### config.mk
export PLATFORM = asap7
export DESIGN_NAME = rv_bus_sequencer
export DESIGN_NICKNAME = d
export VERILOG_FILES = /design/src/rtl/rv_bus_sequencer.sv
export SDC_FILE = /design/constraint.sdc
export NUM_CORES = 1
export LEC_CHECK = 0
export ABC_CLOCK_PERIOD_IN_PS = 1750
export BUFFER_PORTS_ARGS = -buffer_cell BUFx2_ASAP7_75t_R
export CAP_MARGIN = 20
export CORE_ASPECT_RATIO = 0.5
export CORE_UTILIZATION = 37
export CORNER = TC
export DETAILED_ROUTE_END_ITERATION = 12
export GPL_TIMING_DRIVEN = 0
export SYNTH_ARGS = -nofsm -noshare
export SYNTH_HDL_FRONTEND = slang
export SYNTH_SLANG_ARGS = --single-unit
### constraint.sdc
# times in ps, capacitances in fF
create_clock -name clk -period 1750 [get_ports clk]
set_clock_uncertainty 20 [all_clocks]
set_input_delay 350 -clock clk [delete_from_list [all_inputs] [get_ports clk]]
set_output_delay 350 -clock clk [all_outputs]
set_load 3 [all_outputs]
### src/rtl/rv_bus_sequencer.sv
// External-bus cycle engine: splits a 32-bit core access into BUS_WIDTH beats,
// drives DDR mreq_n/wr_n phase pairs, and stretches T2 for MIN_WAIT and wait_n.
module rv_bus_sequencer #(
  parameter int BUS_WIDTH   = 16,
  parameter int ADDR_WIDTH  = 32,
  parameter int MIN_WAIT    = 0,
  parameter int IO_ADDR_BIT = 31
) (
  input  logic                    clk,
  input  logic                    rst,
  input  logic                    req_valid,
  output logic                    req_ready,
  input  logic [31:0]             req_addr,
  input  logic                    req_we,
  input  logic [3:0]              req_mask,
  input  logic [31:0]             req_wdata,
  output logic                    rsp_valid,
  output logic [31:0]             rsp_rdata,
  output logic [ADDR_WIDTH-1:0]   addr,
  output logic [1:0]              wr_n,
  output logic [1:0]              mreq_n,
  output logic                    rd_n,
  output logic [BUS_WIDTH/8-1:0]  msk_n,
  output logic                    iorq_n,
  input  logic                    wait_n,
  input  logic [BUS_WIDTH-1:0]    data_in,
  output logic [BUS_WIDTH-1:0]    data_out,
  output logic                    data_oe
);
  localparam int NBEATS = 32 / BUS_WIDTH;
  localparam int BB     = BUS_WIDTH / 8;
  localparam int KW     = 2;

  typedef enum logic [1:0] {IDLE, T1, T2, T3} state_t;
  state_t state;

  logic [ADDR_WIDTH-1:0] base_q;
  logic                  we_q;
  logic [3:0]            mask_q;
  logic [31:0]           wdata_q;
  logic [KW-1:0]         beat_q;
  logic [3:0]            wcnt;

  // {found, index} of the lowest beat at or above 'from' with a nonzero mask slice
  function automatic logic [KW:0] find_beat(input logic [3:0] m, input int from);
    logic [KW:0] r;
    r = '0;
    for (int k = NBEATS-1; k >= 0; k--)
      if (k >= from && m[k*BB +: BB] != '0) r = {1'b1, KW'(k)};
    return r;
  endfunction

  logic [KW:0]           first_b, next_b;
  logic [ADDR_WIDTH-1:0] req_base, ld_base, ld_addr;
  logic [3:0]            ld_mask;
  logic [31:0]           ld_wdata;
  logic                  ld_we;
  logic [KW-1:0]         ld_k;
  logic [BB-1:0]         ld_slice;
  logic [BUS_WIDTH-1:0]  ld_dout;
  logic                  unused_addr_lsb;

  assign unused_addr_lsb = ^req_addr[1:0];
  assign req_base = {req_addr[ADDR_WIDTH-1:2], 2'b00};
  assign first_b  = find_beat(req_mask, 0);
  assign next_b   = find_beat(mask_q, int'(beat_q) + 1);

  // Beat to load next: the first beat of a new request in IDLE, else the following beat
  always_comb begin
    if (state == IDLE) begin
      ld_base  = req_base;
      ld_mask  = req_mask;
      ld_wdata = req_wdata;
      ld_we    = req_we;
      ld_k     = first_b[KW-1:0];
    end else begin
      ld_base  = base_q;
      ld_mask  = mask_q;
      ld_wdata = wdata_q;
      ld_we    = we_q;
      ld_k     = next_b[KW-1:0];
    end
    ld_addr  = ld_base + ADDR_WIDTH'(int'(ld_k) * BB);
    ld_slice = ld_mask[int'(ld_k)*BB +: BB];
    ld_dout  = ld_wdata[int'(ld_k)*BUS_WIDTH +: BUS_WIDTH];
  end

  always_ff @(posedge clk or posedge rst) begin
    if (rst) begin
      state     <= IDLE;
      req_ready <= 1'b1;
      rsp_valid <= 1'b0;
      rsp_rdata <= '0;
      addr      <= '0;
      wr_n      <= 2'b11;
      mreq_n    <= 2'b11;
      rd_n      <= 1'b1;
      msk_n     <= '1;
      iorq_n    <= 1'b1;
      data_oe   <= 1'b0;
      data_out  <= '0;
      wcnt      <= '0;
      base_q    <= '0;
      we_q      <= 1'b0;
      mask_q    <= '0;
      wdata_q   <= '0;
      beat_q    <= '0;
    end else begin
      rsp_valid <= 1'b0;
      case (state)
        IDLE: begin
          if (req_valid && req_ready) begin
            base_q    <= req_base;
            we_q      <= req_we;
            mask_q    <= req_mask;
            wdata_q   <= req_wdata;
            rsp_rdata <= '0;
            if (first_b[KW]) begin
              state     <= T1;
              req_ready <= 1'b0;
              beat_q    <= ld_k;
              addr      <= ld_addr;
              msk_n     <= ~ld_slice;
              iorq_n    <= ~ld_addr[IO_ADDR_BIT];
              data_oe   <= ld_we;
              if (ld_we) data_out <= ld_dout;
              mreq_n    <= 2'b01;
            end else begin
              rsp_valid <= 1'b1;
            end
          end
        end
        T1: begin
          state  <= T2;
          mreq_n <= 2'b00;
          wr_n   <= we_q ? 2'b00 : 2'b11;
          rd_n   <= we_q;
          wcnt   <= 4'(MIN_WAIT);
        end
        T2: begin
          if (wcnt != '0) begin
            wcnt <= wcnt - 4'd1;
          end else if (wait_n) begin
            if (!we_q)
              for (int b = 0; b < BB; b++)
                if (mask_q[int'(beat_q)*BB + b])
                  rsp_rdata[int'(beat_q)*BUS_WIDTH + b*8 +: 8] <= data_in[b*8 +: 8];
            state  <= T3;
            mreq_n <= 2'b10;
            wr_n   <= we_q ? 2'b10 : 2'b11;
            if (!next_b[KW]) rsp_valid <= 1'b1;
          end
        end
        T3: begin
          if (next_b[KW]) begin
            state   <= T1;
            beat_q  <= ld_k;
            addr    <= ld_addr;
            msk_n   <= ~ld_slice;
            iorq_n  <= ~ld_addr[IO_ADDR_BIT];
            data_oe <= ld_we;
            if (ld_we) data_out <= ld_dout;
            mreq_n  <= 2'b01;
            wr_n    <= 2'b11;
            rd_n    <= 1'b1;
          end else begin
            state     <= IDLE;
            req_ready <= 1'b1;
            mreq_n    <= 2'b11;
            wr_n      <= 2'b11;
            rd_n      <= 1'b1;
            msk_n     <= '1;
            iorq_n    <= 1'b1;
            data_oe   <= 1'b0;
          end
        end
        default: state <= IDLE;
      endcase
    end
  end
endmodule

==> flow_metrics.tcl, run 1 <==
set metrics [dict create \
    antenna_cells 0 \
    ant_nets 0 \
    wl_um 2940 \
    viasPerCell 6.98 \
    clockPowerShare 0.577 \
    power.internal_uw 164 \
    max_freq_mhz 1760 \
    synth-xor-area-share 0 \
    place_hpwl_um 2160 \
    worstPathArrival_ps 197 \
    cts_setup_buffers 0 \
    cts_buffers 17 \
    regArea_um2 61.8 \
    cp.required_ps 1380 \
    ys_warn_count 1 \
    power.total_uw 223 \
    setup_viol 0 \
    htreeDepth 4 \
    via_count 8985 \
    slew_viol_final 0 \
    drv_cap 0 \
    ys_ff_latch 163 \
    route.detailed.drc 0 \
    drt-initial-drc-count 252 \
    finalNetCount 1248 \
    grt_setup_unrepaired "no" \
    r2r_slack_ps 1424 \
    globalRouteOverflowTotal 0 \
    design_area_um2 149 \
    chipHeight_um 14.6 \
    portBuffers 176 \
    power_density_nw_per_um2 1490 \
    wl_per_cell_um 2.28 \
    netSwitchingFraction 0.262 \
    start_kind "register" \
    start_util 0.376 \
    synth_fa_ha_area_frac 0 \
    fillers 1597 \
    cts_hold_buf 0 \
    place_congestion 0.569 \
    setup_tns_ps 0 \
    die_w_um 27.2 \
    synth-seq-area-share 0.527 \
    ir_worst_vdd_mv 0.855 \
    m2_usage 0.211 \
    timing.hold.ws_ps 36.5 \
    synth.avg_cell_area_um2 0.147 \
    drt_pass1_iterations 4 \
    status "complete, no violations" \
    drive_above_1_share 0.363 \
    critPathMaxFanout 6 \
    p_comb_frac 0.059 \
    rows 46 \
    cts_tree "done" \
    synth_cell_type_count 34 \
    worstMarginPinSlew_ps 109 \
    crit_path_end_kind "primary output" \
    grt_use_total 0.0906 \
    hold_viol 0 \
    ctsResizeCount 0 \
    slew_headroom 0.660 \
    switching_power_uw 58.3 \
    cts_root_buf "BUFx8" \
    grt_max_degree 54 \
    post_dp_cell_area_um2 142 \
    synth_comb_area_leader "compound AO/OA/AOI/OAI gates" \
    grt_util_m3 0.173 \
    m4_usage 0.0211 \
    clock-sinks 163 \
    multi_input_area_um2 45.5 \
    synth-compound-area-share 0.227 \
    pin_count 180 \
    clockBufferDepth 2 \
    grt_pass1_wl_um 4490 \
    syn_area_um2 117 \
    layout_min_cycle_time_ps 567 \
    coreArea_um2 312 \
    yosys.area_share.simple 0.161 \
    clk_latency_ps 79 \
    path_clk_slew_ps 13 \
    fin_util 0.478 \
    p_leak_nw 135 \
    syn_to_final_growth_pct 27.2 \
    path_class "reg2out" \
    die-area_um2 396 \
    fin_crit_sh 0.324 \
    busiest_layer "M2" \
    syn-instance-count 799 \
    grt_pass1_vias 8337 \
    hp-class "reg2reg" \
    pwr-share-seq 0.364 \
]
-- routing by layer --
| layer | vias to the layer above | wire [um] |
|---|---|---|
| M6 | 0 | 0 |
| M7 | - | 0 |
| M1 | 3205 | - |
| M2 | 4986 | 1120 |
| M4 | 182 | 242 |
| M5 | 0 | 192 |
| M3 | 612 | 1390 |
-- layout by cell type, fill, tap and decap left out, drive strengths merged --
master / synthesis / layout
OA21: 88 / 88
AOI211: 1 / 1
AND4: 3 / 3
CKINVDC: 0 / 1
AO32: 20 / 20
NAND2: 105 / 105
AO33: 1 / 1
AND3: 15 / 15
AOI21: 4 / 4
OR2: 2 / 2
AOI221: 1 / 1
TIEHI: 1 / 163
AO221: 18 / 18
TIELO: 1 / 1
AND2: 6 / 6
AO22: 1 / 1
BUF: 53 / 255
OA22: 4 / 4
OR3: 23 / 23
OAI21: 2 / 2
AND5: 1 / 1
AOI22: 2 / 2
OR4: 2 / 2
AO21: 72 / 72
OA211: 32 / 32
NOR2: 56 / 56
DFFASRHQN: 163 / 163
INV: 122 / 130
-- worst max-delay path, stage by stage (launching register included) --
cell         delay, ps
DFFASRHQNx1         55
INVx1               28
BUFx2               34
-- cells by family (layout without fill, tap and decap cells) --
logic type             Yosys count  after routing
other                            2            164
and+or+nand+nor                213            213
AOI/OAI and AO/OA              246            246
DFF                            163            163
buffers and inverters          175            386
-- worst paths after layout --
path / from / endpoint / cells after the start
max in group asynchronous: rst / iorq_n / 5
hold reg to reg: rd_n / rd_n / 1
setup reg to reg: state[0] / wdata_q[1] / 7
min in group asynchronous: rst / base_q[17] / 2
setup / recovery: req_ready / req_ready / 2
hold / removal: rd_n / rd_n / 1
-- area by class of cell --
| class | count | share of cell area |
|---|---|---|
| clock inverter | 9 | 0.00675 |
| timing repair buffer | 179 | 0.0940 |
| buffer | 53 | 0.0306 |
| multi-input combinational | 459 | 0.305 |
| inverter | 122 | 0.0361 |
| clock buffer | 23 | 0.0425 |
| tie | 164 | 0.0481 |
| sequential | 163 | 0.414 |
| tap | 116 | 0.0227 |
-- cells in the mapped netlist (all sizes together) --
| library cell | count | share of area |
|---|---|---|
| AO221 | 18 | 0.022 |
| NAND2 | 105 | 0.079 |
| AO21 | 72 | 0.057 |
| INV | 122 | 0.046 |
| OAI21 | 2 | 0.0020 |
| AOI21 | 4 | 0.0040 |
| AO33 | 1 | 0.0012 |
| AND2 | 6 | 0.0045 |
| BUF | 53 | 0.039 |
| AOI22 | 2 | 0.0025 |
| NOR2 | 56 | 0.042 |
| OR4 | 2 | 0.0017 |
| AO32 | 20 | 0.020 |
| AND3 | 15 | 0.011 |
| AOI221 | 1 | 0.0017 |
| AND4 | 3 | 0.0027 |
| AO22 | 1 | 0.0011 |
| AND5 | 1 | 0.00099 |
| OR2 | 2 | 0.0022 |
| OA211 | 32 | 0.032 |
| TIEHI | 1 | 0.00037 |
| TIELO | 1 | 0.00037 |
| AOI211 | 1 | 0.0015 |
| OR3 | 23 | 0.017 |
| OA22 | 4 | 0.0050 |
| DFFASRHQN | 163 | 0.53 |
| OA21 | 88 | 0.077 |
-- flip-flops by register name (all words and copies together), names as in the netlist, 4 cells and up --
name / cells
mask_q: 4
rsp_rdata: 32
base_q: 30
wcnt: 4
addr: 31
data_out: 16
wdata_q: 32
-- through the flow --
stage | cells | setup slack (ps)
6_report | 1288 | 1183
2_1_floorplan | 961 | 747
4_1_cts | 1288 | 1182
3_3_place_gp | 1253 | 531
3_5_place_dp | 1256 | 1129
5_1_grt | 1288 | 1177
-- power groups by stage --
stage          registers [mW]  clock network (mW)  logic, mW
6_report               0.0812               0.129     0.0131
5_1_grt                0.0811               0.134     0.0140
4_1_cts                0.0812               0.130     0.0131
3_5_place_dp           0.0830                   0     0.0130
3_3_place_gp           0.0841                   0     0.0120
2_1_floorplan          0.0838                   0    0.00669
Power figures use the tool's default switching activity.
==> inputs of run 2 (changes only) <==
- ABC_CLOCK_PERIOD_IN_PS: 1750 -> 570
- clock period: 1750 -> 570 ps (I/O delays scaled with it)
==> run 2 against run 1 <==
Final cell count about the same. Critical endpoint unchanged. Register-to-register slack got worse by 1200 ps. Non-clock buffer count down 1. Largest power group unchanged. Clock power grew to 3.0 times the previous value.
==> flow_metrics.tcl, run 2 (same netlist as run 1, synthesis figures left out) <==
set metrics [dict create \
    ctsResizeCount 0 \
    clock-sinks 163 \
    cp.required_ps 436 \
    start_kind "register" \
    pin_count 180 \
    crit_path_end_kind "primary output" \
    die-area_um2 396 \
    path_clk_slew_ps 14 \
    fillers 1643 \
    drv_cap 0 \
    final_common_cell "BUFx2" \
    max_freq_mhz 3000 \
    largestRegisters "rsp_rdata: 32 flops, wdata_q: 32 flops, addr: 31 flops" \
    route.detailed.drc 0 \
    p_comb_frac 0.058 \
    antenna_cells 0 \
    place_hpwl_um 2140 \
    ant_nets 0 \
    worstMarginPinSlew_ps 158 \
    hp-class "in2async" \
    cts_hold_buf 0 \
    path_class "reg2out" \
    power.internal_uw 499 \
    post_dp_cell_area_um2 141 \
    design_area_um2 149 \
    htreeDepth 4 \
    drive_above_1_share 0.363 \
    start_util 0.376 \
    slew_viol_final 0 \
    regArea_um2 61.8 \
    ir_worst_vdd_mv 2.11 \
    drt_pass1_iterations 4 \
    cts_buffers 17 \
    chipHeight_um 14.6 \
    clockPowerShare 0.573 \
    clk_latency_ps 80 \
    coreArea_um2 312 \
    final_cell_mix "215 x BUFx2, 163 x DFFASRHQNx1, 163 x TIEHIx1" \
    drt-initial-drc-count 225 \
    post-place-cells 1255 \
    power_density_nw_per_um2 4550 \
    worstPathArrival_ps 199 \
    grt_pass1_vias 8327 \
    layout_min_cycle_time_ps 333 \
    clockBufferDepth 2 \
    cts_setup_buffers 0 \
    slew_headroom 0.505 \
    critPathMaxFanout 6 \
    r2r_slack_ps 247 \
    finalNetCount 1247 \
    wl_per_cell_um 2.26 \
    viasPerCell 6.93 \
    wl_um 2910 \
    setup_viol 0 \
    rows 46 \
    setup_tns_ps 0 \
    status "complete, no violations" \
    die_w_um 27.2 \
    multi_input_area_um2 45.5 \
    netSwitchingFraction 0.262 \
    place_congestion 0.556 \
    cts_tree "done" \
    portBuffers 176 \
    grt_use_total 0.0902 \
    switching_power_uw 178 \
    syn_to_final_growth_pct 26.8 \
    globalRouteOverflowTotal 0 \
    grt_pass1_wl_um 4470 \
    grt_max_degree 65 \
    hold_viol 0 \
    grt_setup_unrepaired "no" \
    fin_crit_sh 0.585 \
    final_cells 1287 \
    p_leak_nw 134 \
    cts_root_buf "BUFx8" \
    via_count 8924 \
    pwr-share-seq 0.368 \
]
-- run 2: layout make-up --
cell class | instances | share of cell area
tie cells | 164 | 0.0482
repair buffers | 178 | 0.0921
well taps | 116 | 0.0227
plain buffers | 53 | 0.0307
multi-input cells | 459 | 0.306
clock inverters | 9 | 0.00696
inverters | 122 | 0.0363
clock buffers | 23 | 0.0418
flip-flops and latches | 163 | 0.415
-- run 2: power groups by stage --
stage | Clock (mW) | Combinational, mW | Sequential [mW]
2_1_floorplan | 0 | 0.0204 | 0.256
3_3_place_gp | 0 | 0.0368 | 0.256
3_5_place_dp | 0 | 0.0390 | 0.255
4_1_cts | 0.393 | 0.0392 | 0.249
5_1_grt | 0.404 | 0.0421 | 0.249
6_report | 0.388 | 0.0395 | 0.249
-- run 2: worst max-delay path: stages (launching register included) --
cell and delay (ps):
DFFASRHQNx1 55, INVx1 29, BUFx2 34
-- run 2: final timing paths --
| check | from | to | depth (start not counted) |
|---|---|---|---|
| worst max register to register | state[0] | wdata_q[0] | 7 |
| worst min-delay path | rst | rsp_rdata[15] | 2 |
| max in group asynchronous | rst | iorq_n | 4 |
| worst max-delay path | req_ready | req_ready | 2 |
| worst min register to register | msk_n[0] | msk_n[0] | 1 |
| min in group clk | data_in[9] | rsp_rdata[25] | 2 |
-- run 2: through the flow --
stage | worst slack [ps] | power [mW] | hold WS (ps) | utilization
after floorplan | 118 | 0.276 | 35.1 | -
after global placement | -5.83 | 0.293 | 37.2 | 0.451
after detailed placement | 184 | 0.294 | 37.4 | 0.454
after CTS | 231 | 0.681 | 28.6 | 0.477
after global routing | 227 | 0.695 | 19.9 | 0.477
final | 237 | 0.677 | 26.0 | 0.477
-- run 2: metal layers --
layer	vias to the layer above	global-route usage	routed length (um)
M3	578	0.169	1340
M6	0	0	0
M2	4944	0.210	1130
M1	3203	-	-
M4	197	0.0262	237
M7	-	0	0
M5	2	0.0388	202
==> inputs of run 3 (changes only) <==
- ABC_CLOCK_PERIOD_IN_PS: 570 -> 300
- clock period: 570 -> 300 ps (I/O delays scaled with it)
==> run 3 against run 2 <==
Critical path depth is 6 higher. Utilization is 3.2 points higher. Clock-buffer cell count is 4 lower. Largest power group unchanged.
==> flow_metrics.tcl, run 3 (same netlist as run 1, synthesis figures left out) <==
set metrics [dict create \
    ir_worst_vdd_mv 4.06 \
    hp-class "in2reg" \
    cp.required_ps 340 \
    setup_viol 0 \
    htreeDepth 4 \
    path_class "reg2reg" \
    route.detailed.drc 0 \
    die_w_um 27.2 \
    wl_per_cell_um 2.14 \
    layout_min_cycle_time_ps 300 \
    hold_viol 0 \
    largestRegisters "rsp_rdata: 32 flops, wdata_q: 32 flops, addr: 31 flops" \
    wl_um 3010 \
    critPathMaxFanout 5 \
    ant_nets 0 \
    chipHeight_um 14.6 \
    drv_cap 0 \
    setup_tns_ps 0 \
    place_hpwl_um 2140 \
    start_kind "register" \
    max_freq_mhz 3340 \
    final_cells 1402 \
    globalRouteOverflowTotal 0 \
    syn_to_final_growth_pct 35.2 \
    cpMaxStageDelayCell "DFFASRHQNx1" \
    final_cell_mix "297 x BUFx2, 163 x DFFASRHQNx1, 163 x TIEHIx1" \
    fin_crit_sh 0.999 \
    grt_pass1_wl_um 4610 \
    slew_viol_final 0 \
    cts_tree "done" \
    crit_path_end_kind "register" \
    grt_use_total 0.0921 \
    clock-sinks 163 \
    coreArea_um2 312 \
    p_leak_nw 148 \
    place_congestion 0.557 \
    antenna_cells 0 \
    grt_max_degree 63 \
    worstPathCellList "BUFx6f > BUFx6f > AOI21x1 > AO21x1 > OAI21x1 > BUFx3 > NAND2x1 > OA21x2" \
    finalNetCount 1362 \
    cpMostUsedCell "BUFx6f" \
    drive_above_1_share 0.427 \
    status "complete, no violations" \
    clockBufferDepth 2 \
    drt-initial-drc-count 214 \
    cts_buffers 17 \
    power_density_nw_per_um2 8200 \
    viasPerCell 6.76 \
    worstPathArrival_ps 340 \
    grt_pass1_vias 8729 \
    max_stage_delay_ps 75 \
    slew_headroom 0.607 \
    path_clk_slew_ps 14 \
    drt_pass1_iterations 5 \
    portBuffers 176 \
    grt_setup_unrepaired "yes" \
    rows 46 \
    cts_root_buf "BUFx8" \
    final_common_cell "BUFx2" \
    worstMarginPinSlew_ps 126 \
    pin_count 180 \
    via_count 9473 \
    post-place-cells 1255 \
    clk_latency_ps 79 \
    die-area_um2 396 \
    start_util 0.376 \
]
run 3: through the flow:
stage | utilization | hold WS (ps) | power [mW] | cell area, um^2 | setup slack, ps
floorplan | - | 35.1 | 0.524 | 124 | 6.93
global placement | 0.451 | 37.4 | 0.556 | 141 | -98.8
detailed placement | 0.454 | 37.6 | 0.558 | 141 | -26.3
CTS | 0.501 | 0.113 | 1.30 | 156 | 0.596
global route | 0.508 | 0.0664 | 1.33 | 159 | -6.32
finish | 0.508 | 3.07 | 1.30 | 159 | 0.305
run 3: area by class of cell:
| class | instances | area [um^2] |
|---|---|---|
| tap | 116 | 3.38 |
| fill | 1601 | 153 |
| tie | 164 | 7.17 |
| sequential | 163 | 61.8 |
| clock buffer | 19 | 5.72 |
| multi-input combinational | 459 | 45.7 |
| clock inverter | 13 | 1.60 |
| buffer | 53 | 5.26 |
| timing repair buffer | 293 | 22.5 |
| inverter | 122 | 5.41 |
run 3: routing by layer:
metal  share of wire  up-vias  GRT usage  routed length, um
M4             0.078      176     0.0208                234
M5             0.055        0     0.0355                165
M2              0.39     5272      0.217               1170
M6                 0        0          0                  0
M7                 0        -          0                  0
M3              0.48      592      0.179               1440
M1                 -     3433          -                  -
run 3: power by group:
| part | internal, mW | switching (mW) |
|---|---|---|
| sequential | 0.473 | 0.0000270 |
| clock | 0.426 | 0.305 |
| combinational | 0.0429 | 0.0533 |
run 3: worst max-delay path, delay by kind of cell, from the launching register on:
kind                   cells  cell delay [ps]
AOI/OAI and AO/OA          4               87
and+or+nand+nor            1               15
DFF                        1               75
buffers and inverters      3               82
run 3: path summary, 6_finish.rpt:
kind | slack [ps] | depth (start not counted) | endpoint | from
setup / recovery | 0.3 | 8 | data_out[8] | state[1]
setup reg to reg | 0.3 | 8 | data_out[8] | state[1]
max in group asynchronous | 56 | 6 | req_ready | rst
hold / removal | 3 | 3 | base_q[27] | req_addr[27]
hold reg to reg | 37 | 1 | msk_n[0] | msk_n[0]
min in group asynchronous | 11 | 4 | rsp_rdata[11] | rst
run 3: timing repair:
action                     CTS  global route
hold endpoints to repair   130            17
pin swaps                    0             6
resized for setup           14            21
setup endpoints to repair  128           112
hold buffers                84            10
setup buffers               10            10
gates cloned                 0             1
